<file path="config.mk">
export PLATFORM = ihp-sg13g2
export DESIGN_NAME = pix_unpack
export DESIGN_NICKNAME = d
export VERILOG_FILES = /design/src/rtl/caster_pkg.sv /design/src/rtl/pix_fifo.sv /design/src/rtl/pix_unpack.sv
export SDC_FILE = /design/constraint.sdc
export NUM_CORES = 1
export LEC_CHECK = 0
export BUFFER_PORTS_ARGS = -buffer_cell sg13g2_buf_2
export CAP_MARGIN = 20
export CORE_UTILIZATION = 35
export CTS_CLUSTER_SIZE = 5
export DETAILED_ROUTE_END_ITERATION = 10
export REMOVE_ABC_BUFFERS = 1
export SKIP_CTS_REPAIR_TIMING = 1
export SKIP_LAST_GASP = 1
export SYNTH_ARGS = -nofsm -noshare
export SYNTH_HDL_FRONTEND = slang
export SYNTH_SLANG_ARGS = --single-unit
</file>
<file path="constraint.sdc">
create_clock -name clk -period 4.2 [get_ports clk]
set_input_delay 0.21 -clock clk [delete_from_list [all_inputs] [get_ports clk]]
set_output_delay 0.21 -clock clk [all_outputs]
set_load 0.03 [all_outputs]
</file>
<file path="src/rtl/caster_pkg.sv">
// Shared constants for the VRAM-to-EPD pixel path: pixel/word/beat widths and
// the pix_unpack state encodings.
package caster_pkg;

    localparam int PIX_W  = 16;
    localparam int WORD_W = 8 * PIX_W;
    localparam int BEAT_W = 4 * PIX_W;

    localparam logic [1:0] ST_IDLE   = 2'd0;
    localparam logic [1:0] ST_ACTIVE = 2'd1;

endpackage

</file>
<file path="src/rtl/pix_fifo.sv">
// Small synchronous FIFO with a combinational head output and a synchronous
// clear; DEPTH must be a power of 2 so the pointers wrap naturally.
module pix_fifo #(
    parameter int WIDTH = 128,
    parameter int DEPTH = 4
) (
    input  logic                     clk,
    input  logic                     rst,
    input  logic                     clr,
    input  logic                     push,
    input  logic                     pop,
    input  logic [WIDTH-1:0]         din,
    output logic [WIDTH-1:0]         dout,
    output logic [$clog2(DEPTH):0]   count
);
    localparam int PTR_W = $clog2(DEPTH);
    localparam int CNT_W = PTR_W + 1;

    logic [WIDTH-1:0] mem_q [DEPTH];
    logic [PTR_W-1:0] wr_ptr_q, wr_ptr_d;
    logic [PTR_W-1:0] rd_ptr_q, rd_ptr_d;
    logic [CNT_W-1:0] count_q, count_d;

    always_comb begin
        wr_ptr_d = wr_ptr_q;
        rd_ptr_d = rd_ptr_q;
        count_d  = count_q;
        if (clr) begin
            wr_ptr_d = '0;
            rd_ptr_d = '0;
            count_d  = '0;
        end else begin
            if (push) wr_ptr_d = wr_ptr_q + PTR_W'(1);
            if (pop)  rd_ptr_d = rd_ptr_q + PTR_W'(1);
            if (push && !pop)      count_d = count_q + CNT_W'(1);
            else if (pop && !push) count_d = count_q - CNT_W'(1);
        end
    end

    always_ff @(posedge clk or negedge rst) begin
        if (!rst) begin
            wr_ptr_q <= '0;
            rd_ptr_q <= '0;
            count_q  <= '0;
        end else begin
            wr_ptr_q <= wr_ptr_d;
            rd_ptr_q <= rd_ptr_d;
            count_q  <= count_d;
        end
    end

    // Storage carries no reset; the top level gates everything it shows.
    always_ff @(posedge clk) begin
        if (push && !clr) mem_q[wr_ptr_q] <= din;
    end

    assign dout  = mem_q[rd_ptr_q];
    assign count = count_q;

endmodule

</file>
<file path="src/rtl/pix_unpack.sv">
// Splits 128-bit VRAM words into 64-bit framed beats for the EPD pipeline.
// Handshakes: a word is taken whenever pix_read_valid is high (no backpressure; ready is advisory, one cycle ahead); a beat moves when out_valid && out_ready.
module pix_unpack
    import caster_pkg::*;
#(
    parameter int H_PIX      = 1600,
    parameter int V_LINES    = 1200,
    parameter int FIFO_DEPTH = 4
) (
    input  logic                        clk,
    input  logic                        rst,
    input  logic                        enable,
    input  logic                        vsync,
    input  logic [WORD_W-1:0]           pix_read,
    input  logic                        pix_read_valid,
    output logic                        pix_read_ready,
    output logic [BEAT_W-1:0]           out_data,
    output logic                        out_valid,
    input  logic                        out_ready,
    output logic                        out_sof,
    output logic                        out_eol,
    output logic                        out_eof,
    output logic                        frame_done,
    output logic                        error,
    output logic [1:0]                  dbg_state,
    output logic [$clog2(FIFO_DEPTH):0] dbg_count
);
    localparam int X_W   = $clog2(H_PIX / 4);
    localparam int Y_W   = $clog2(V_LINES);
    localparam int CNT_W = $clog2(FIFO_DEPTH) + 1;
    localparam int WI_W  = $clog2(H_PIX * V_LINES / 8) + 1;

    localparam logic [X_W-1:0]   X_LAST = X_W'(H_PIX / 4 - 1);
    localparam logic [Y_W-1:0]   Y_LAST = Y_W'(V_LINES - 1);
    localparam logic [CNT_W-1:0] FULL   = CNT_W'(FIFO_DEPTH);
    localparam logic [CNT_W-1:0] HI_WM  = CNT_W'(FIFO_DEPTH - 2);
    localparam logic [WI_W-1:0]  TOTAL  = WI_W'(H_PIX * V_LINES / 8);

    logic [1:0]        state_q, state_d;
    logic              ready_q, ready_d;
    logic              error_q, error_d;
    logic              done_q, done_d;
    logic              hs_q, hs_d;
    logic [X_W-1:0]    x_q, x_d;
    logic [Y_W-1:0]    y_q, y_d;
    logic [WI_W-1:0]   wi_q, wi_d;

    logic              active, flush, xfer, at_eol, at_eof;
    logic              push, pop, stray, fifo_clr;
    logic [CNT_W-1:0]  count, count_nxt;
    logic [WORD_W-1:0] head;

    pix_fifo #(.WIDTH(WORD_W), .DEPTH(FIFO_DEPTH)) u_fifo (
        .clk   (clk),
        .rst   (rst),
        .clr   (fifo_clr),
        .push  (push),
        .pop   (pop),
        .din   (pix_read),
        .dout  (head),
        .count (count)
    );

    always_comb begin
        active    = (state_q == ST_ACTIVE);
        flush     = !enable || vsync;
        out_valid = active && (count != '0);
        xfer      = out_valid && out_ready && !flush;
        at_eol    = (x_q == X_LAST);
        at_eof    = at_eol && (y_q == Y_LAST);
        push      = pix_read_valid && active && (count < FULL) && !flush;
        pop       = xfer && hs_q;
        stray     = pix_read_valid && (!active || (count == FULL));

        state_d = state_q;
        hs_d    = hs_q;
        x_d     = x_q;
        y_d     = y_q;
        wi_d    = wi_q;
        done_d  = 1'b0;
        error_d = error_q || stray;

        if (!enable) begin
            state_d = ST_IDLE;
            hs_d    = 1'b0;
            x_d     = '0;
            y_d     = '0;
            wi_d    = '0;
        end else if (vsync) begin
            // A vsync inside an active frame means the previous frame came up short.
            if (active) error_d = 1'b1;
            state_d = ST_ACTIVE;
            hs_d    = 1'b0;
            x_d     = '0;
            y_d     = '0;
            wi_d    = '0;
        end else begin
            if (push) wi_d = wi_q + WI_W'(1);
            if (xfer) begin
                hs_d = !hs_q;
                if (at_eol) begin
                    x_d = '0;
                    y_d = at_eof ? '0 : y_q + Y_W'(1);
                end else begin
                    x_d = x_q + X_W'(1);
                end
                if (at_eof) begin
                    state_d = ST_IDLE;
                    done_d  = 1'b1;
                end
            end
        end

        fifo_clr = flush || done_d;
        if (fifo_clr)          count_nxt = '0;
        else if (push && !pop) count_nxt = count + CNT_W'(1);
        else if (pop && !push) count_nxt = count - CNT_W'(1);
        else                   count_nxt = count;

        // Two free slots absorb a strobe issued on the cycle ready falls.
        ready_d = (state_d == ST_ACTIVE) && (count_nxt <= HI_WM) && (wi_d < TOTAL);
    end

    always_ff @(posedge clk or negedge rst) begin
        if (!rst) begin
            state_q <= ST_IDLE;
            ready_q <= 1'b0;
            error_q <= 1'b0;
            done_q  <= 1'b0;
            hs_q    <= 1'b0;
            x_q     <= '0;
            y_q     <= '0;
            wi_q    <= '0;
        end else begin
            state_q <= state_d;
            ready_q <= ready_d;
            error_q <= error_d;
            done_q  <= done_d;
            hs_q    <= hs_d;
            x_q     <= x_d;
            y_q     <= y_d;
            wi_q    <= wi_d;
        end
    end

    assign out_data       = out_valid ? (hs_q ? head[WORD_W-1:BEAT_W] : head[BEAT_W-1:0]) : '0;
    assign out_sof        = out_valid && (x_q == '0) && (y_q == '0);
    assign out_eol        = out_valid && at_eol;
    assign out_eof        = out_valid && at_eof;
    assign pix_read_ready = ready_q;
    assign frame_done     = done_q;
    assign error          = error_q;
    assign dbg_state      = state_q;
    assign dbg_count      = count;

endmodule
</file>
Word level (Yosys, flattened, before mapping)
Memory sizes are Yosys's and may differ from the RTL's.
Cells that the tools add are included.
- mux-type cells: 37
- reduce and logical (&&, ||, !) cells: 35
- equality and inequality tests: 7
- add/sub/neg operators: 7
- magnitude comparators: 3
- operators with widths (cell ; number):
    64-bit 2-to-1 mux ; 2
    19-bit 2-to-1 mux ; 3
    11-bit 2-to-1 mux ; 5
    9-bit 2-to-1 mux ; 4
    19-bit by 1-bit adder with 19-bit output, second input constant ; 1
    19-bit by 18-bit less-than comparator with 1-bit output, second input constant ; 1
    1-bit logical AND ; 18
    2-bit 2-to-1 mux ; 8
    1-bit 2-to-1 mux ; 12
    11-bit by 1-bit adder with 11-bit output, second input constant ; 1
    11-bit equality test, second input constant ; 1
    11-bit zero test ; 1
    9-bit by 1-bit adder with 9-bit output, second input constant ; 1
    9-bit equality test, second input constant ; 1
    9-bit zero test ; 1
    3-bit 2-to-1 mux ; 3
    1-bit zero test ; 7
    3-bit by 1-bit != test with 1-bit output, second input constant ; 2
    2-bit by 1-bit adder with 2-bit output, second input constant ; 2
    2-bit by 1-bit equality test with 1-bit output, second input constant ; 2
    1-bit logical OR ; 4
    2-bit nonzero test ; 2
    3-bit by 1-bit adder with 3-bit output, second input constant ; 1
    3-bit equality test, second input constant ; 1
    5 further kinds ; 5
- memories: 1
- logic and storage cells: 101
- bits in registers: 52
- output and inout bits: 76
- RAM bits: 512
- bits of input ports: 134
- memories (memory ; words ; width ; rd ports ; clocked after memory_dff ; wr ports ; line ; source):
    u_fifo.mem_q ; 4 ; 128 ; 1 ; 0 ; 1 ; pix_fifo.sv:19 ; logic [WIDTH-1:0] mem_q [DEPTH];

Longest topological paths before layout
- depth in word-level cells: 12
- depth in mapped cells: 11
- mapped depth without buffers: 5

By module
From an unflattened synthesis, not the netlist that was laid out.
- cell total of the unflattened synthesis: 1763
- area total of the unflattened synthesis: 48956.1 µm²
- modules (own cells, without submodules) (module ; cells each ; seq. area each (µm²) ; times used ; area an instance (µm²)):
    pix_fifo ; 1286 ; 25425.2 ; 1 ; 42796.2
    pix_unpack ; 477 ; 2204.5 ; 1 ; 6159.9

Worst setup path after synthesis
OpenSTA, ideal clock, no wires.
- kind: register to register
- start point: reg state_q[0] (netlist: dbg_state[0])
- end point: mem u_fifo.mem_q[1][100]
- path slack: 2.686 ns
- path buffers: 6
- cell stages (with the launch flop): 12
- setup time: 0.122 ns
- clock period less this slack: 1.514 ns
- required time: 4.078 ns
- arrival time: 1.392 ns
- path through: dfrbpq_1 buf_8 nand3b_1 buf_4 nor3_2 nand4_1 buf_4 nand4_1 buf_8 buf_16 buf_16 mux2_1
- word-level cells in the longest chain between the ends: 12
- elaborated cells on any way between the ends: 15
- those cells by class: eq/ne (1); mux (5); reduce/logical (9)
- ends and longest elaborated chain (what ; line ; source):
    start, declared ; pix_unpack.sv:39 ; logic [1:0] state_q, state_d;
    start signal, assigned ; pix_unpack.sv:135 ; state_q <= state_d;
    2-bit by 1-bit equality test with 1-bit output (*) ; pix_unpack.sv:65 ; active = (state_q == ST_ACTIVE);
    1-bit logical AND ; pix_unpack.sv:67 ; out_valid = active && (count != '0);
    1-bit logical AND (2 in series) ; pix_unpack.sv:68 ; xfer = out_valid && out_ready && !flush;
    1-bit 2-to-1 mux ; pix_unpack.sv:99 ; if (xfer) begin
    1-bit 2-to-1 mux ; pix_unpack.sv:89 ; end else if (vsync) begin
    1-bit 2-to-1 mux ; pix_unpack.sv:83 ; if (!enable) begin
    1-bit logical OR ; pix_unpack.sv:114 ; fifo_clr = flush || done_d;
    1-bit zero test ; pix_fifo.sv:54 ; if (push && !clr) mem_q[wr_ptr_q] <= din;
    1-bit logical AND (*) ; pix_fifo.sv:54 ;
    1-bit 2-to-1 mux (*) ; pix_fifo.sv:54 ;
    1-bit 2-to-1 mux (implied by the code) (*) ; pix_fifo.sv:54 ;
    end, declared ; pix_fifo.sv:19 ;
Every way passes the cells marked *; elsewhere a longest branch is shown, timed or not.

Final worst setup path
- start point: reg state_q[1] (netlist: dbg_state[1])
- end point: mem u_fifo.mem_q[3][9]
Same word-level chain as after synthesis.

==> metrics.txt <==
CTS max path bufs=4; Max VDD drop=roughly 5.4 mV; Mapped Cells=between 1500 and 2000; WP buf/inv=3; area growth from synthesis to layout=27.9%; violated checks=fanout limit; GR Util All Layers=6.84%; Iter 0 DRT Violations=571; first-pass GRT wire length=roughly 140000 um; Warnings, synthesis=1; number of port buffers=around 210; worst setup path start=dbg_state[1]; Initial Utilization=roughly a third; Largest stage delay, worst path=between 300 and 400 ps; ANT cells=0; Top FF cell, synth=dfrbpq_1; worst skew pair latency=440 ps; Seq/Total Area, Yosys=a little under three fifths; Unique masters post-synth=34; Core ar.=between 100000 and 150000 um^2; max-fanout violation count=1; final worst setup slack=around 1500 ps; cell family with most CP delay=simple AND/OR/NAND/NOR gates; Ports=210; most frequent cells in the layout=564 x dfrbpq_1, 515 x mux2_1, 512 x tiehi, 219 x buf_2, 177 x buf_16; WS Path Type=reg -> reg; largest net degree at the start of global routing=17; layout cell share with drive strength beyond 1=~14%; Max-Cap Viols=0; # setup viols final=0; Pleak=between 5000 and 6000 nW; CTS buffer count=roughly 160; initial antenna violation count=0; worst reg-to-reg path cell count=8; Residual DRC=0; Seq cells post-synth=roughly 560; commonest non-fill, non-tap cell in the layout=dfrbpq_1; worst hold start=u_fifo.mem_q[3][48]; CTS tree=built; Critical Path, Cell by Cell=nand3b_1 > nor3_2 > nand4_1 > nand4_1 > buf_2 > buf_1 > buf_1 > mux2_1; Post-Syn Area=between 40000 and 50000 um^2; Nets=roughly 3000; H-tree Lvls=5; HPWL Detailed=between 60000 and 70000 um; Post-Route WL=around 90000 um; Die H=about 400 um; crit path DAT=2920 ps; vias=roughly 17000; Rel. slew slack=between 70% and 80%; fin crit period=roughly 2700 ps; clock net sink count=roughly 560; Power Total=16.8 mW; FF-to-FF Start=dbg_state[1]; first drt pass iteration count=5; hold crit path type=reg -> reg; Slew Limit Fails=0; num tapcells=0; vias in the first global route=18100; dpl ws=1510 ps; Slew @ Worst Pin=around 650 ps; status=complete, but fails checks; worst-path fanout max=8; Cell Pwr Density=roughly 270 nW/um^2; syn_area_per_cell=between 20 and 30 um^2; row count=99; post-route ant nets=0; Filler Cells Inserted=7702; Crit. path cell count=8; CTS clk-pin slew, worst paths=20 ps; Die X=slightly above 400 um; startpoint class of the critical path=flop; WL/cell=about 31 um; Fmax=376 MHz; Worst EP required=4460 ps; Placer Congestion=approximately 0.52; post-DR vias/cell=roughly 5.7; fin crit share=63.3%; Root Driver=buf_16; final hold violations=0; slowest CP cell=nand4_1; die area=~170000 um^2; hold path depth=1; RSZ-0062 raised after global routing=no; grt ovf=0; crit end category=flop; skew final=70.9 ps
Yosys cell counts, types with 2 or more instances:
master    instances  area share (%)
dfrbpq_1        564              56
mux2_1          515              19
mux4_1          128             9.9
nand2_1          91             1.3
a21oi_1          76             1.4
buf_1            76             1.1
nand2b_1         71             1.3
nor2_1           49            0.72
buf_16           48             4.4
buf_2            27            0.49
nand4_1          19            0.42
xnor2_1          18            0.53
xor2_1           18            0.53
nand3_1          14            0.26
buf_8            13            0.62
nor4_1           13            0.29
inv_1            12            0.13
nor3_1           12            0.22
and4_1           11            0.32
buf_4            10            0.29
o21ai_1          10            0.18
and2_1            7            0.13
nor2b_1           5           0.092
nor3_2            5            0.16
or4_1             5            0.15
a21o_1            3           0.077
and3_1            3           0.077
or2_1             2           0.037
state kept, by name, indices dropped and copies added (netlist names):
| signal | cells |
|---|---|
| x_q | 9 |
| y_q | 11 |
| wi_q | 19 |
| u_fifo.mem_q | 512 |
| u_fifo.count | 3 |
| frame_done | 1 |
| error | 1 |
| dbg_state | 2 |
| hs_q | 1 |
| u_fifo.wr_ptr_q | 2 |
| u_fifo.rd_ptr_q | 2 |
| pix_read_ready | 1 |
path summary, 6_finish.rpt:
kind,to,slack [ps]
worst max-delay path,u_fifo.mem_q[3][9],1540
worst min-delay path,u_fifo.mem_q[3][48],310
worst max register to register,u_fifo.mem_q[3][9],1540
worst min register to register,u_fifo.mem_q[3][48],310
max in group asynchronous,x_q[0],2930
min in group asynchronous,wi_q[1],370
where the power goes:
| part | switching [mW] | total, mW | internal [mW] |
|---|---|---|---|
| Clock | 2.21 | 8.32 | 6.11 |
| Combinational | 0.254 | 0.665 | 0.411 |
| Sequential | 0.115 | 7.83 | 7.72 |
layout make-up:
type / count / area [um^2] / share of cell area, %
Sequential cell: 564 / 27600 / 43.7
Timing Repair Buffer: 530 / 5480 / 8.65
Clock buffer: 177 / 8030 / 12.7
Tie cell: 512 / 3720 / 5.87
Clock inverter: 1 / 5.44 / 0.00860
Multi-Input combinational cell: 1080 / 18400 / 29.0
Inverter: 12 / 65.3 / 0.103
kinds of logic after synthesis:
family / Yosys count / synth area share (%)
flip-flops: 564 / 55.8
buffers and inverters: 186 / 7.05
XOR/XNOR: 36 / 1.06
multiplexers: 643 / 28.7
AND/OR/NAND/NOR: 310 / 5.60
AO/OA/AOI/OAI: 91 / 1.70
other: 1 / 0.0147
through the flow:
step	TNS [ps]	std cells	hold WS (ps)	utilization [%]	cell area, um^2
after floorplan	-2141500	2168	299	-	49800
after detailed placement	0	2563	309	37.8	53000
after global placement	0	2563	308	37.8	53000
final	0	2876	312	45.0	63300
after CTS	0	2741	-105	43.5	61100
after global routing	0	2876	42.2	45.0	63300
layer usage:
layer	up-vias	wire (um)	GRT usage, %
Metal5	-	0	0
Metal4	0	849	0.0221
Metal3	146	40400	11.3
Metal2	7582	48500	16.5
Metal1	8792	-	-
worst register-to-register path, stage delays in order (launching register included):
cell	delay (ps)
dfrbpq_1	220
nand3b_1	310
nor3_2	250
nand4_1	360
nand4_1	360
buf_2	230
buf_1	270
buf_1	270
mux2_1	200
(Power assumes the default switching activity.)
